--- src/rtl/deskew_matrix.sv ---
// Reassembles a diagonal wavefront stream (2*SIZE-1 beats) into a SIZE x SIZE matrix.
// Two ping-pong banks let a new frame arrive while the previous one waits on out_ready.
module deskew_matrix #(
    parameter int unsigned WIDTH = 4,
    parameter int unsigned SIZE  = 3
) (
    input  logic                          clock,
    input  logic                          reset,
    input  logic                          in_valid,
    input  logic [SIZE*WIDTH-1:0]         in_vec,
    input  logic                          out_ready,
    output logic                          out_valid,
    output logic [SIZE*SIZE*WIDTH-1:0]    out_matrix,
    output logic                          overflow,
    output logic                          busy
);

    localparam int unsigned BEATS = 2 * SIZE - 1;
    localparam int unsigned CNT_W = (BEATS > 1) ? $clog2(BEATS) : 1;
    localparam int unsigned ELEMS = SIZE * SIZE;
    localparam logic [CNT_W-1:0] LAST_BEAT = CNT_W'(BEATS - 1);

    logic [CNT_W-1:0] beat_cnt_q, beat_cnt_d;
    logic             wr_bank_q, wr_bank_d;
    logic             rd_bank_q, rd_bank_d;
    logic [1:0]       bank_full_q, bank_full_d;
    logic             frame_drop_q, frame_drop_d;
    logic             overflow_q, overflow_d;
    logic [WIDTH-1:0] bank_q [2][ELEMS];
    logic [WIDTH-1:0] bank_d [2][ELEMS];

    logic first_beat_c;
    logic last_beat_c;
    logic drop_c;
    logic write_en_c;
    logic drain_c;

    // Beat 0 decides the drop from registered occupancy; later beats reuse the latched decision
    always_comb begin
        first_beat_c = in_valid && (beat_cnt_q == '0);
        last_beat_c  = in_valid && (beat_cnt_q == LAST_BEAT);
        drop_c       = first_beat_c ? bank_full_q[wr_bank_q] : frame_drop_q;
        write_en_c   = in_valid && !drop_c;
        drain_c      = bank_full_q[rd_bank_q] && out_ready;
    end

    always_comb begin
        beat_cnt_d   = beat_cnt_q;
        wr_bank_d    = wr_bank_q;
        rd_bank_d    = rd_bank_q;
        bank_full_d  = bank_full_q;
        frame_drop_d = frame_drop_q;
        overflow_d   = overflow_q;

        if (in_valid) begin
            beat_cnt_d = last_beat_c ? '0 : beat_cnt_q + CNT_W'(1);
        end
        if (first_beat_c) begin
            frame_drop_d = bank_full_q[wr_bank_q];
            if (bank_full_q[wr_bank_q]) begin
                overflow_d = 1'b1;
            end
        end
        if (last_beat_c && !drop_c) begin
            bank_full_d[wr_bank_q] = 1'b1;
            wr_bank_d              = ~wr_bank_q;
        end
        // Completion and drain never target the same bank, so both updates apply
        if (drain_c) begin
            bank_full_d[rd_bank_q] = 1'b0;
            rd_bank_d              = ~rd_bank_q;
        end
    end

    // Element M[r][c] arrives on lane c during beat r+c
    always_comb begin
        bank_d = bank_q;
        for (int unsigned r = 0; r < SIZE; r++) begin
            for (int unsigned c = 0; c < SIZE; c++) begin
                if (write_en_c && (beat_cnt_q == CNT_W'(r + c))) begin
                    bank_d[wr_bank_q][r*SIZE+c] = in_vec[c*WIDTH +: WIDTH];
                end
            end
        end
    end

    always_ff @(posedge clock) begin
        if (reset) begin
            beat_cnt_q   <= '0;
            wr_bank_q    <= 1'b0;
            rd_bank_q    <= 1'b0;
            bank_full_q  <= '0;
            frame_drop_q <= 1'b0;
            overflow_q   <= 1'b0;
        end else begin
            beat_cnt_q   <= beat_cnt_d;
            wr_bank_q    <= wr_bank_d;
            rd_bank_q    <= rd_bank_d;
            bank_full_q  <= bank_full_d;
            frame_drop_q <= frame_drop_d;
            overflow_q   <= overflow_d;
        end
    end

    // Bank storage carries no reset; contents are only observed behind out_valid
    always_ff @(posedge clock) begin
        bank_q <= bank_d;
    end

    always_comb begin
        out_matrix = '0;
        for (int unsigned e = 0; e < ELEMS; e++) begin
            out_matrix[e*WIDTH +: WIDTH] = bank_q[rd_bank_q][e];
        end
        out_valid = bank_full_q[rd_bank_q];
        overflow  = overflow_q;
        busy      = (beat_cnt_q != '0);
    end

endmodule

--- config.mk ---
export PLATFORM = asap7
export DESIGN_NAME = deskew_matrix
export DESIGN_NICKNAME = d
export VERILOG_FILES = /design/src/rtl/deskew_matrix.sv
export SDC_FILE = /design/constraint.sdc
export NUM_CORES = 1
export LEC_CHECK = 0
export BUFFER_PORTS_ARGS = -buffer_cell BUFx2_ASAP7_75t_R
export CAP_MARGIN = 20
export CORE_UTILIZATION = 60
export CORNER = BC
export CTS_BUF_LIST = BUFx8_ASAP7_75t_R BUFx16f_ASAP7_75t_R
export CTS_CLUSTER_DIAMETER = 20
export DETAILED_ROUTE_END_ITERATION = 10
export GPL_ROUTABILITY_DRIVEN = 0
export PLACE_DENSITY = 0.93
export SYNTH_ARGS = -nofsm -noshare
export SYNTH_HDL_FRONTEND = slang
export SYNTH_SLANG_ARGS = --single-unit
--- constraint.sdc ---
# times in ps, capacitances in fF
create_clock -name clock -period 510 [get_ports clock]
set_input_delay 25.5 -clock clock [delete_from_list [all_inputs] [get_ports clock]]
set_output_delay 25.5 -clock clock [all_outputs]
set_load 2 [all_outputs]
--- asap7_excerpts/config.mk ---
# From asap7/config.mk (excerpt)
# A value set with ?= is a default, which the design's own settings replace.
export DONT_USE_CELLS          = *x1p*_ASAP7* *xp*_ASAP7*
export DONT_USE_CELLS          += SDF* ICG*
export PLACE_DENSITY ?= 0.60
export MIN_ROUTING_LAYER       ?= M2
export MIN_CLK_ROUTING_LAYER   ?= M4
export MAX_ROUTING_LAYER       ?= M7
--- asap7_excerpts/tech.lef ---
# From asap7/lef/asap7_tech_1x_201209.lef (excerpt)
LAYER M2
  TYPE ROUTING ;
  DIRECTION HORIZONTAL ;
  WIDTH 0.018 ;
  PITCH 0.045 0.036 ;
END M2
LAYER M3
  TYPE ROUTING ;
  DIRECTION VERTICAL ;
  PITCH 0.036 ;
  WIDTH 0.018 ;
END M3
LAYER M4
  TYPE ROUTING ;
  DIRECTION HORIZONTAL ;
  PITCH 0.048 ;
  WIDTH 0.024 ;
END M4
LAYER M5
  TYPE ROUTING ;
  DIRECTION VERTICAL ;
  PITCH 0.048 ;
  WIDTH 0.024 ;
END M5
LAYER M6
  TYPE ROUTING ;
  DIRECTION HORIZONTAL ;
  PITCH 0.064 ;
  WIDTH 0.032 ;
END M6
LAYER M7
  TYPE ROUTING ;
  DIRECTION VERTICAL ;
  PITCH 0.064 ;
  WIDTH 0.032 ;
  TYPE ROUTING ;
  DIRECTION VERTICAL ;
END M7
# From asap7/lef/asap7sc7p5t_28_R_1x_220121a.lef (excerpt)
SITE asap7sc7p5t
  CLASS CORE ;
  SIZE 0.054 BY 0.270 ;
END asap7sc7p5t
--- asap7_excerpts/setRC.tcl ---
# From asap7/setRC.tcl (excerpt)
# Resistance in kohm and capacitance in fF, per um of wire. Final timing uses extracted values instead.
set_layer_rc -layer M2 -resistance 4.62311E-02 -capacitance 1.84542E-01
set_layer_rc -layer M3 -resistance 3.63251E-02 -capacitance 1.53955E-01
set_layer_rc -layer M4 -resistance 2.03083E-02 -capacitance 1.89434E-01
set_layer_rc -layer M5 -resistance 1.93005E-02 -capacitance 1.71593E-01
set_layer_rc -layer M6 -resistance 1.18619E-02 -capacitance 1.76146E-01
set_layer_rc -layer M7 -resistance 1.25311E-02 -capacitance 1.47030E-01
set_wire_rc -signal -resistance 3.23151E-02 -capacitance 1.73323E-01
set_wire_rc -clock -resistance 5.13971E-02 -capacitance 1.44549E-01
--- asap7_excerpts/cells.lib ---
/* Parts of the Liberty data used for synthesis and timing (excerpt, values as in the source).
   Cells: for some kinds of gate, the type with the most instances after synthesis of the first run.
   Some cells of the worst setup path after synthesis of the first run are included. Some of that
   path's arcs have their delay table, with only the index points near the path's slews and loads.
   Of an arc's conditions, only those that set its delay on the path are kept. Units and nominal
   conditions, the same in each file, are given once. Everything else is left out. */
/* asap7/lib/NLDM/asap7sc7p5t_INVBUF_RVT_FF_nldm_220122.lib.gz */
library (asap7sc7p5t_INVBUF_RVT_FF_nldm_211120) {
  delay_model : table_lookup;
  capacitive_load_unit (1,ff);
  leakage_power_unit : "1pW";
  time_unit : "1ps";
  voltage_unit : "1V";
  nom_temperature : 0;
  nom_voltage : 0.77;
  operating_conditions (PVT_0P77V_0C) {
    process : 1;
    temperature : 0;
    voltage : 0.77;
  }
  lu_table_template (delay_template_7x7_x1) {
    variable_1 : input_net_transition;
    variable_2 : total_output_net_capacitance;
  }
  cell (BUFx3_ASAP7_75t_R) {
    area : 0.08748;
    pin (Y) {
      direction : output;
      function : "A";
      timing () {
        related_pin : "A";
        timing_sense : positive_unate;
        timing_type : combinational;
        cell_fall (delay_template_7x7_x1) {
          index_1 ("10, 20, 40");
          index_2 ("5.76, 11.52");
          values ( \
            "18.1104, 22.91", \
            "21.196, 26.0084", \
            "26.0286, 30.9357" \
          );
        }
      }
    }
    pin (A) {
      direction : input;
      capacitance : 0.693513;
    }
  }
  cell (INVx1_ASAP7_75t_R) {
    area : 0.04374;
    leakage_power () {
      value : 32.6162;
    }
    pin (Y) {
      direction : output;
      function : "!A";
    }
    pin (A) {
      direction : input;
      capacitance : 0.683716;
    }
  }
}
/* asap7/lib/NLDM/asap7sc7p5t_OA_RVT_FF_nldm_211120.lib.gz */
library (asap7sc7p5t_OA_RVT_FF_nldm_211120) {
  lu_table_template (delay_template_7x7_x1) {
    variable_1 : input_net_transition;
    variable_2 : total_output_net_capacitance;
  }
  cell (OA21x2_ASAP7_75t_R) {
    area : 0.10206;
    leakage_power () {
      value : 118.393;
    }
    pin (Y) {
      direction : output;
      function : "(A1 * B) + (A2 * B)";
      timing () {
        related_pin : "B";
        timing_sense : positive_unate;
        timing_type : combinational;
        when : "(A1 * !A2)";
        cell_rise (delay_template_7x7_x1) {
          index_1 ("10, 20, 40");
          index_2 ("1.44, 2.88");
          values ( \
            "17.1387, 19.688", \
            "18.9316, 21.4773", \
            "21.713, 24.3251" \
          );
        }
      }
    }
    pin (A1) {
      direction : input;
      capacitance : 0.618357;
    }
    pin (A2) {
      direction : input;
      capacitance : 0.64849;
    }
    pin (B) {
      direction : input;
      capacitance : 0.636321;
    }
  }
}
/* asap7/lib/NLDM/asap7sc7p5t_SIMPLE_RVT_FF_nldm_211120.lib.gz */
library (asap7sc7p5t_SIMPLE_RVT_FF_nldm_250407) {
  lu_table_template (delay_template_7x7) {
    variable_1 : input_net_transition;
    variable_2 : total_output_net_capacitance;
  }
  cell (NAND2x1_ASAP7_75t_R) {
    area : 0.08748;
    cell_leakage_power : 73.0228;
    leakage_power () {
      value : 73.0228;
    }
    pin (Y) {
      direction : output;
      function : "(!A) + (!B)";
      timing () {
        related_pin : "B";
        timing_sense : negative_unate;
        timing_type : combinational;
        cell_rise (delay_template_7x7) {
          index_1 ("5, 10");
          index_2 ("0.72, 1.44");
          values ( \
            "6.22961, 8.31209", \
            "7.80387, 9.91639" \
          );
        }
        cell_fall (delay_template_7x7) {
          index_1 ("20, 40, 80");
          index_2 ("0.72, 1.44, 2.88");
          values ( \
            "7.52647, 9.95867, 13.8238", \
            "9.01385, 12.2779, 17.3905", \
            "10.4924, 14.7092, 21.5665" \
          );
        }
      }
    }
    pin (A) {
      direction : input;
      capacitance : 1.07898;
    }
    pin (B) {
      direction : input;
      capacitance : 1.08055;
    }
  }
  cell (NOR2x1_ASAP7_75t_R) {
    area : 0.08748;
    cell_leakage_power : 45.8729;
    leakage_power () {
      value : 45.8729;
    }
    pin (Y) {
      direction : output;
      function : "(!A * !B)";
    }
    pin (A) {
      direction : input;
      capacitance : 1.08944;
    }
    pin (B) {
      direction : input;
      capacitance : 1.10419;
    }
  }
  cell (OR5x1_ASAP7_75t_R) {
    area : 0.11664;
    pin (Y) {
      direction : output;
      function : "(A) + (B) + (C) + (D) + (E)";
      timing () {
        related_pin : "E";
        timing_sense : positive_unate;
        timing_type : combinational;
        cell_fall (delay_template_7x7) {
          index_1 ("10, 20");
          index_2 ("0.72, 1.44, 2.88");
          values ( \
            "32.3439, 35.5111, 40.6736", \
            "33.7983, 36.968, 42.1233" \
          );
        }
      }
    }
    pin (A) {
      direction : input;
      capacitance : 0.56734;
    }
    pin (B) {
      direction : input;
      capacitance : 0.522478;
    }
    pin (C) {
      direction : input;
      capacitance : 0.520474;
    }
    pin (D) {
      direction : input;
      capacitance : 0.52088;
    }
    pin (E) {
      direction : input;
      capacitance : 0.561649;
    }
  }
}
/* asap7/lib/NLDM/asap7sc7p5t_SEQ_RVT_FF_nldm_220123.lib */
library (asap7sc7p5t_SEQ_RVT_FF_nldm_220123) {
  lu_table_template (delay_template_7x7) {
    variable_1 : input_net_transition;
    variable_2 : total_output_net_capacitance;
  }
  cell (DFFHQNx1_ASAP7_75t_R) {
    area : 0.2916;
    leakage_power () {
      value : 150.698;
    }
    pin (QN) {
      direction : output;
      function : "IQN";
      timing () {
        related_pin : "CLK";
        timing_sense : non_unate;
        timing_type : rising_edge;
        cell_rise (delay_template_7x7) {
          index_1 ("5, 10, 20");
          index_2 ("2.88, 5.76");
          values ( \
            "42.5329, 51.6495", \
            "44.0722, 53.2093", \
            "46.6707, 55.7888" \
          );
        }
      }
    }
    pin (CLK) {
      direction : input;
      capacitance : 0.52201;
    }
    pin (D) {
      direction : input;
      capacitance : 0.62135;
    }
    ff (IQN,IQNN) {
      clocked_on : "CLK";
      next_state : "!D";
    }
  }
}
### The excerpt's cells in the synthesized netlist of the first run

Cells by type
* NAND2x1: count 98, area 8.573 um2
* OA21x2: count 92, area 9.390 um2
* DFFHQNx1: count 81, area 23.620 um2
* INVx1: count 46, area 2.012 um2
* NOR2x1: count 25, area 2.187 um2
* BUFx3: count 9, area 0.787 um2
* OR5x1: count 3, area 0.350 um2
* other types (17): count 67, area 7.086 um2
* total: count 421, area 54.004 um2

### Worst setup path after synthesis of the first run, arc by arc

Ideal clock, no wire load.

* path kind: reg-to-reg
* launch clock arrival: 0.0 ps

Arc by arc
* DFFHQNx1: timing arc CLK -> QN, edges rise -> rise, input slew 0.0 ps, fanout 5, output load 4.93 fF, arc delay 47.5 ps, arrival at the output 47.5 ps
* NAND2x1: timing arc B -> Y, edges rise -> fall, input slew 37.4 ps, fanout 3, output load 1.75 fF, arc delay 13.0 ps, arrival at the output 60.5 ps
* OR5x1: timing arc E -> Y, edges fall -> fall, input slew 17.2 ps, fanout 1, output load 0.69 fF, arc delay 33.3 ps, arrival at the output 93.8 ps
* BUFx3: timing arc A -> Y, edges fall -> fall, input slew 11.2 ps, fanout 7, output load 7.81 fF, arc delay 20.2 ps, arrival at the output 114.0 ps
* BUFx6f: timing arc A -> Y, edges fall -> fall, input slew 16.1 ps, fanout 10, output load 7.35 fF, arc delay 17.6 ps, arrival at the output 131.6 ps
* NAND2x1: timing arc B -> Y, edges fall -> rise, input slew 9.8 ps, fanout 1, output load 0.64 fF, arc delay 7.5 ps, arrival at the output 139.1 ps
* OA21x2: timing arc B -> Y, edges rise -> rise, input slew 12.0 ps, fanout 1, output load 0.62 fF, arc delay 16.1 ps, arrival at the output 155.2 ps

* arrival time: 155.2 ps
* required time: 495.0 ps
* setup slack: 339.8 ps

==> results of run 1 <==
[critical path: stages (launching register included)]
cell      delay (ps)
DFFHQNx2          90
BUFx16f           38
NAND2x1           20
OA21x2            17
BUFx2             15
[cells by family (layout without fill, tap and decap cells)]
group / after synthesis / count (layout) / synth area share (%)
AO/OA/AOI/OAI: 117 / 117 / 21.92
XOR/XNOR: 1 / 1 / 0.2970
buffers and inverters: 78 / 119 / 9.854
flip-flops: 81 / 81 / 43.74
AND/OR/NAND/NOR: 144 / 144 / 24.19
[worst max path at each step]
stage                                 to  cells past startpoint
final                     out_matrix[28]                      4
after CTS                 out_matrix[28]                      4
after floorplan               bank_q[14]                      6
after global placement    out_matrix[16]                      3
after detailed placement      bank_q[54]                      4
after global routing      out_matrix[28]                      4
[layout make-up]
type | instances | area (um^2) | area share, %
Inverter | 47 | 2.085 | 3.512
Tap cell | 68 | 1.983 | 3.340
Clock buffer | 11 | 1.925 | 3.242
Timing Repair Buffer | 56 | 4.330 | 7.294
Multi-Input combinational cell | 262 | 25.06 | 42.22
Clock inverter | 5 | 0.3499 | 0.5894
Sequential cell | 81 | 23.63 | 39.81
[what timing repair did]
item / in CTS / in global routing
setup buffers: 0 / 0
endpoints found under the hold margin: 2 / 0
hold buffers: 1 / 0
[report_power, final]
group	switching, W	internal (W)
Clock	0.0000866	0.000102
Sequential	0.0000385	0.000314
Combinational	0.0000835	0.000134
[state kept, by name (all words and copies together) (netlist names)]
register,flops
bank_q,72
overflow,1
frame_drop_q,1
rd_bank_q,1
bank_full_q,2
beat_cnt_q,3
wr_bank_q,1
[layer usage]
layer  vias to the layer above  GRT usage (%)  wire (um)
M1                        1416              -          -
M2                        1773          17.91        334
M3                         147          16.16        413
M4                          41          2.314         62
M5                           0          2.985         27
M6                           0              0          0
M7                           -              0          0
[metrics by stage]
stage          cells  instance area, um^2  hold slack, ps
2_1_floorplan    421                54.00           21.81
3_3_place_gp     512                56.70           38.94
3_5_place_dp     513                57.02           38.73
4_1_cts          530                59.37           4.766
5_1_grt          530                59.37           4.978
6_report         530                59.37           4.849
[cells in the final DEF, fill, tap and decap left out]
cell      netlist  final
NAND2x1        98     98
OA21x2         92     92
DFFHQNx1       81     80
BUFx2          10     55
INVx1          46     46
NOR2x1         25     25
AO21x1         13     13
BUFx8           0     11
AO21x2          8      8
AND3x1          6      6
INVx3           1      5
OR4x1           5      5
AND4x1          3      3
OR5x1           3      3
OA211x2         2      2
AND2x4          1      1
AND5x2          1      1
AND2x2          1      1
OR3x1           1      1
OAI21x1         1      1
AO221x1         1      1
XNOR2x2         1      1
INVx2           0      1
BUFx16f         0      1
DFFHQNx2        0      1
==> results.sh, run 1 <==
export IMPL_outcome="finished clean"
export IMPL_cts_buffer_depth=2
export IMPL_cts_tree="done"
export IMPL_syn_num_nets=437
export IMPL_root_buffer="BUFx8"
export IMPL_routed_via_density=6.372
export IMPL_syn_area_um2=54.00
export IMPL_nFillCells=473
export IMPL_finalSetupViolations=0
export IMPL_detail_route_wl_per_cell_um=1.581
export IMPL_p_leak_nw=38.46
export IMPL_core_area_um2=86.75
export IMPL_hpwlAfterDp_um=590.5
export IMPL_grt_max_degree=43
export IMPL_start_util_pct=62.25
export IMPL_dieHeight_um=11.49
export IMPL_htree_levels=3
export IMPL_num_vias=3377
export IMPL_rr_endpoint="bank_q[54]"
export IMPL_grt_overflow=0
export IMPL_dr_pass1_iters=2
export IMPL_tightest_slew_ps=156.8
export IMPL_cts_sinks=81
export IMPL_synthDominantCellAreaShare_pct=43.74
export IMPL_crit_start="rd_bank_q"
export IMPL_holdCritStartpoint="in_vec[0]"
export IMPL_drtAntennaViolNets=0
export IMPL_finClkSkew_ps=2.528
export IMPL_reg2reg_setup_slack_ps=283
export IMPL_post_cts_resized=0
export IMPL_hold_path_class="in2reg"
export IMPL_fin_ws_ps=245.6
export IMPL_io_pins=55
export IMPL_maxCapViolations=0
export IMPL_synth_top_area_cell="DFFHQNx1"
export IMPL_finalCriticalPeriod_ps=264.4
export IMPL_drive_above_1_share_pct=38.96
export IMPL_clk_latency_ps=41
export IMPL_synth_async_reset_ratio_pct=0
export IMPL_fin_util_pct=68.44
export IMPL_crit_arrival_ps=239
export IMPL_syn_avg_cell_area_um2=0.1283
export IMPL_diodes=0
export IMPL_cp_required_ps=485
export IMPL_num_rows=34
export IMPL_path_clk_slew_ps=13
export IMPL_ys_types=24
export IMPL_holdPathStages=2
export IMPL_crit_path_start_kind="flop"
export IMPL_die_area_um2=132.0
export IMPL_reg2reg_depth=4
export IMPL_synth_top_cells_by_count="98 x NAND2x1, 92 x OA21x2, 81 x DFFHQNx1"
export IMPL_grt_total_usage_pct=8.073
export IMPL_area_growth_pct=9.936
export IMPL_min_to="bank_q[32]"
export IMPL_place_ws_ps=283.2
export IMPL_die_w_um=11.49
export IMPL_drc=0
export IMPL_yosysWarnings=1
export IMPL_rsz0062_at_grt="false"
export IMPL_yosysMostFrequentCell="NAND2x1"
export IMPL_slew_headroom_pct=51.00
export IMPL_grt_pass1_vias=3171
export IMPL_cts_buffers=9
export IMPL_path_max_fanout=42
export IMPL_synth_cells=421
export IMPL_end_kind="output port"
export IMPL_period_share_pct=51.85
export IMPL_total_power_w=0.0007578
export IMPL_r2r_start="beat_cnt_q[0]"
export IMPL_synth_main_ff_cell="DFFHQNx1"
export IMPL_final_hold_viol_count=0
export IMPL_final_nets=473
export IMPL_seq_area_frac_synth_pct=43.74
export IMPL_wirelength_um=838
export IMPL_ir_worst_vdd_mv=3.515
export IMPL_maxSlewViolCount=0
export IMPL_tns_ps=0
export IMPL_power_density_mw_per_mm2=12760
export IMPL_path_class="reg2out"
export IMPL_io_buffers=54
export IMPL_ys_ff_latch=81
export IMPL_ys_top_cells_by_area="DFFHQNx1 44%, OA21x2 17%, NAND2x1 16%, NOR2x1 4.0%, INVx1 3.7%"
export IMPL_fmax_mhz=3782
export IMPL_drtIter0Drc=72
export IMPL_grt_pass1_wl_um=1419
Power figures use the tool's default switching activity.
==> inputs of run 2 (changes only) <==
ABC_AREA = 1   (was not set)
CORE_UTILIZATION = 54   (was 60)
PLACE_DENSITY = 0.87   (was 0.93)
clock period = 235 ps   (was 510 ps; I/O delays follow)
==> results.sh, run 2 <==
export IMPL_drtIter0Drc=52
export IMPL_num_vias=4379
export IMPL_ir_worst_vdd_mv=6.277
export IMPL_root_buffer="BUFx8"
export IMPL_cts_tree="done"
export IMPL_maxCapViolations=0
export IMPL_final_area_um2=75.89
export IMPL_area_growth_pct=5.152
export IMPL_outcome="finished clean"
export IMPL_r2r_start="beat_cnt_q[1]"
export IMPL_rr_endpoint="wr_bank_q"
export IMPL_crit_path_start_kind="flop"
export IMPL_syn_area_um2=72.17
export IMPL_p_leak_nw=41.26
export IMPL_rsz0062_at_grt="false"
export IMPL_layout_commonest_cell="DFFHQNx1"
export IMPL_largest_reg_flops=72
export IMPL_routed_via_density=6.595
export IMPL_synthDominantCellAreaShare_pct=32.73
export IMPL_final_cell_mix="79 x DFFHQNx1, 78 x INVx1, 70 x BUFx2, 69 x AOI21x1, 66 x NOR2x1"
export IMPL_crit_start="rd_bank_q"
export IMPL_post_cts_resized=0
export IMPL_end_kind="output port"
export IMPL_synth_fa_ha_area_share_pct=0
export IMPL_finalCriticalPeriod_ps=210.6
export IMPL_grt_max_degree=65
export IMPL_ys_ff_latch=81
export IMPL_yosysWarnings=1
export IMPL_synth_cells=538
export IMPL_power_density_mw_per_mm2=20150
export IMPL_htree_levels=3
export IMPL_endpoint="out_matrix[5]"
export IMPL_detail_route_wl_per_cell_um=1.756
export IMPL_syn_num_nets=554
export IMPL_period_share_pct=89.60
export IMPL_clk_latency_ps=41
export IMPL_maxSlewViolCount=0
export IMPL_path_clk_slew_ps=12
export IMPL_synth_compound_area_share_pct=17.92
export IMPL_drc=0
export IMPL_finalSetupViolations=0
export IMPL_syn_avg_cell_area_um2=0.1341
export IMPL_grt_pass1_wl_um=1938
export IMPL_ys_top_cells_by_area="DFFHQNx1 33%, NOR3x1 14%, AOI21x1 11%, NOR2x2 8.1%, NOR2x1 8.0%"
export IMPL_synth_simple_area_share_pct=34.75
export IMPL_reg2reg_setup_slack_ps=49
export IMPL_fmax_mhz=4749
export IMPL_drive_above_1_share_pct=27.07
export IMPL_die_w_um=13.56
export IMPL_synth_main_ff_cell="DFFHQNx1"
export IMPL_tns_ps=0
export IMPL_grt_pass1_vias=4420
export IMPL_io_pins=55
export IMPL_final_hold_viol_count=0
export IMPL_cts_buffers=9
export IMPL_synth_async_reset_ratio_pct=0
export IMPL_io_buffers=54
export IMPL_path_class="reg2out"
export IMPL_ys_types=26
export IMPL_seq_area_frac_synth_pct=32.73
export IMPL_cts_sinks=81
export IMPL_grt_overflow=0
export IMPL_hpwlAfterDp_um=820.7
export IMPL_hold_path_class="in2reg"
export IMPL_post_dp_cell_area_um2=72.81
export IMPL_synth_top_area_cell="DFFHQNx1"
export IMPL_cts_setup_buffers=0
export IMPL_fin_util_pct=58.18
export IMPL_tightest_slew_ps=144.3
export IMPL_largest_register="bank_q"
export IMPL_grt_total_usage_pct=8.220
export IMPL_drtAntennaViolNets=0
export IMPL_start_util_pct=55.33
export IMPL_synth_xor_area_share_pct=0
export IMPL_slew_headroom_pct=54.92
export IMPL_synth_comb_area_leader="simple AND/OR/NAND/NOR gates"
export IMPL_synth_top_cells_by_count="81 x DFFHQNx1, 76 x INVx1, 69 x AOI21x1"
export IMPL_diodes=0
export IMPL_cp_required_ps=223
export IMPL_dieHeight_um=13.56
export IMPL_num_rows=42
export IMPL_crit_arrival_ps=199
export IMPL_dr_pass1_iters=3
export IMPL_cts_buffer_depth=2
export IMPL_wirelength_um=1166
export IMPL_path_max_fanout=26
export IMPL_die_area_um2=183.9
export IMPL_core_area_um2=130.4
export IMPL_yosysMostFrequentCell="DFFHQNx1"
export IMPL_final_nets=592
export IMPL_finClkSkew_ps=2.966
export IMPL_reg2reg_depth=4
export IMPL_top_regs="bank_q x72, beat_cnt_q x3, bank_full_q x2"
## run 2: cell types whose count changed in the layout (fill, tap and decap cells not counted), sizes merged, moves of 3 or more
cell   previous run  this run
AO21             21        44
AOI21             0        69
BUF              67        89
INV              52        85
NAND2            98        15
NOR2             25       106
NOR3              0        64
OA21             92         9
OR5               3         0
## run 2: through the flow
step / cells / hold WS, ps / power [W] / setup slack (ps)
finish: 664 / 4.006 / 0.001529 / 24.45
global route: 664 / 2.204 / 0.001576 / 16.39
CTS: 663 / 0.2402 / 0.001537 / 25.44
detailed placement: 633 / 24.98 / 0.001180 / 50.37
global placement: 633 / 24.86 / 0.001172 / 53.70
floorplan: 538 / 6.484 / 0.001083 / 69.34
## run 2: repair_timing
| item | in CTS | in global routing |
|---|---|---|
| hold buffers | 15 | 1 |
| endpoints found under the hold margin | 68 | 1 |
| endpoints found under the setup margin | 0 | 0 |
## run 2: logic make-up (layout without fill, tap and decap cells)
logic type | count (synthesis) | count (layout)
AO/OA/AOI/OAI | 123 | 123
AND/OR/NAND/NOR | 202 | 202
flip-flops | 81 | 81
buffers and inverters | 132 | 174
## run 2: worst min path at each step
| stage | cells past startpoint | endpoint | start |
|---|---|---|---|
| after floorplan | 1 | frame_drop_q | reset |
| after global placement | 2 | overflow | reset |
| after detailed placement | 2 | overflow | reset |
| after CTS | 4 | bank_full_q[1] | reset |
| after global routing | 3 | beat_cnt_q[0] | in_valid |
| final | 4 | bank_full_q[1] | out_ready |
## run 2: area by class of cell
cell class,instances,area [um^2]
well taps,84,2.449
inverters,79,3.543
repair buffers,80,6.328
fillers,646,54.54
clock inverters,6,0.3353
multi-input cells,325,38.01
clock buffers,9,1.575
flip-flops and latches,81,23.65
## run 2: layer usage
metal,GRT usage (%),vias to the layer above,wire length (um)
M1,-,1769,-
M2,16.73,2390,421
M3,17.75,178,608
M4,2.681,42,97
M5,2.710,0,38
M6,0,0,0
M7,0,-,0
## run 2: worst max-delay path, stage by stage (launching register included)
cell	delay, ps
DFFHQNx2	72
BUFx6f	30
NOR2x1	14
AO21x1	18
BUFx2	16
## run 2: where the power goes
part           internal [W]  leakage (nW)  switching, W
combinational      0.000217          27.0      0.000260
clock              0.000181          1.55      0.000183
sequential         0.000660          12.7     0.0000296
==> inputs of run 3 (changes only) <==
ABC_AREA = not set   (was 1)
CORE_UTILIZATION = 52   (was 54)
PLACE_DENSITY = 0.86   (was 0.87)
==> results.sh, run 3 (same netlist as run 1, synthesis figures left out) <==
export IMPL_outcome="finished clean"
export IMPL_tightest_slew_ps=80.43
export IMPL_top_regs="bank_q x72, beat_cnt_q x3, bank_full_q x2"
export IMPL_period_share_pct=90.07
export IMPL_internal_power_w=0.001215
export IMPL_dr_pass1_iters=2
export IMPL_drtIter0Drc=124
export IMPL_io_pins=55
export IMPL_wirelength_um=857
export IMPL_drc=0
export IMPL_crit_arrival_ps=200
export IMPL_dieHeight_um=12.19
export IMPL_drtAntennaViolNets=0
export IMPL_finClkSkew_ps=2.286
export IMPL_hpwlAfterDp_um=603.6
export IMPL_crit_path_start_kind="flop"
export IMPL_reg2reg_setup_slack_ps=47
export IMPL_min_to="beat_cnt_q[0]"
export IMPL_share_comb_of_total_power_pct=28.7
export IMPL_die_area_um2=148.6
export IMPL_fin_util_pct=60.32
export IMPL_layout_commonest_cell="NAND2x1"
export IMPL_final_cell_mix="98 x NAND2x1, 92 x OA21x2, 80 x DFFHQNx1, 69 x BUFx2, 47 x INVx1"
export IMPL_cts_sinks=81
export IMPL_htree_levels=3
export IMPL_io_buffers=54
export IMPL_num_rows=37
export IMPL_num_vias=3439
export IMPL_finalCriticalPeriod_ps=211.7
export IMPL_grt_pass1_vias=3292
export IMPL_root_buffer="BUFx8"
export IMPL_path_buf_inv=2
export IMPL_die_w_um=12.19
export IMPL_hold_path_class="in2reg"
export IMPL_path_delay_family="flip-flops"
export IMPL_detail_route_wl_per_cell_um=1.539
export IMPL_power_switching_w=0.0004526
export IMPL_reg2reg_depth=5
export IMPL_core_area_um2=101.4
export IMPL_power_density_mw_per_mm2=27260
export IMPL_place_ws_ps=46.12
export IMPL_r2r_start="beat_cnt_q[0]"
export IMPL_fmax_mhz=4724
export IMPL_grt_total_usage_pct=7.241
export IMPL_rsz0062_at_grt="false"
export IMPL_grt_pass1_wl_um=1444
export IMPL_drive_above_1_share_pct=41.41
export IMPL_rr_endpoint="bank_q[55]"
export IMPL_cts_tree="done"
export IMPL_cts_setup_buffers=0
export IMPL_holdPathStages=3
export IMPL_nFillCells=518
export IMPL_routed_via_density=6.174
export IMPL_cts_buffers=9
export IMPL_slowest_stage="DFFHQNx2"
export IMPL_holdCritStartpoint="in_valid"
export IMPL_path_max_fanout=28
export IMPL_maxSlewViolCount=0
export IMPL_final_nets=494
export IMPL_critPathMaxStageDelay_ps=68
export IMPL_path_clk_slew_ps=13
export IMPL_cts_buffer_depth=2
export IMPL_start_util_pct=53.25
export IMPL_path_cells="BUFx6f > NAND2x1 > OA21x2 > BUFx2"
export IMPL_diodes=0
export IMPL_power_frac_clock_pct=25.6
export IMPL_largest_reg_flops=72
export IMPL_slew_headroom_pct=74.87
export IMPL_p_leak_nw=39.92
export IMPL_grt_max_degree=29
export IMPL_final_area_um2=61.18
export IMPL_post_dp_cell_area_um2=57.69
export IMPL_netSwitchingFraction_pct=27.14
export IMPL_final_hold_viol_count=0
export IMPL_path_class="reg2out"
export IMPL_ir_worst_vdd_mv=8.717
export IMPL_clk_latency_ps=40
export IMPL_area_growth_pct=13.28
export IMPL_largest_register="bank_q"
export IMPL_maxCapViolations=0
export IMPL_end_kind="output port"
export IMPL_cp_required_ps=223
export IMPL_grt_overflow=0
export IMPL_pwr_share_seq_pct=45.8
export IMPL_fin_ws_ps=23.33
export IMPL_tns_ps=0
export IMPL_finalSetupViolations=0
run 3: cell type report:
type | count | area, um^2 | share of cell area [%]
inverters | 47 | 2.085 | 3.408
clock buffers | 11 | 2.070 | 3.384
multi-input cells | 262 | 25.06 | 40.97
clock inverters | 5 | 0.3208 | 0.5243
well taps | 74 | 2.158 | 3.527
flip-flops and latches | 81 | 23.63 | 38.63
repair buffers | 77 | 5.847 | 9.557
run 3: tightest hold or removal path: cells and delay by family:
kind,cells,cell delay (ps)
simple gates,2,23
buf+inv,1,18
run 3: routing by layer:
| metal | wire length [um] | GRT usage, % |
|---|---|---|
| M2 | 352 | 16.43 |
| M3 | 411 | 14.27 |
| M4 | 63 | 2.138 |
| M5 | 29 | 2.598 |
| M6 | 0 | 0 |
| M7 | 0 | 0 |
run 3: power groups by stage:
stage | sequential, W | combinational, W | clock, W
global route | 0.000769 | 0.000502 | 0.000445
finish | 0.000763 | 0.000478 | 0.000426
global placement | 0.000779 | 0.000471 | 0
floorplan | 0.000771 | 0.000371 | 0
detailed placement | 0.000780 | 0.000476 | 0
CTS | 0.000764 | 0.000484 | 0.000430
run 3: what timing repair did:
| action | CTS | global route |
|---|---|---|
| hold endpoints to repair | 76 | 0 |
| gates resized for setup | 0 | 0 |
| hold buffers | 15 | 0 |
run 3: worst max path at each step:
| stage | from | endpoint | slack, ps | cells past startpoint |
|---|---|---|---|---|
| 2_1_floorplan | frame_drop_q | bank_q[14] | 65 | 6 |
| 3_3_place_gp | beat_cnt_q[0] | bank_full_q[1] | 51 | 4 |
| 3_5_place_dp | beat_cnt_q[0] | bank_full_q[1] | 46 | 4 |
| 4_1_cts | rd_bank_q | out_matrix[13] | 31 | 4 |
| 5_1_grt | rd_bank_q | out_matrix[13] | 24 | 4 |
| 6_report | rd_bank_q | out_matrix[12] | 23 | 4 |
run 3: stage by stage:
stage	hold slack, ps	power, W	instances
floorplan	8.058	0.001142	421
global placement	26.36	0.001250	526
detailed placement	26.45	0.001256	526
CTS	0.8888	0.001678	557
global route	1.762	0.001716	557
finish	1.823	0.001668	557
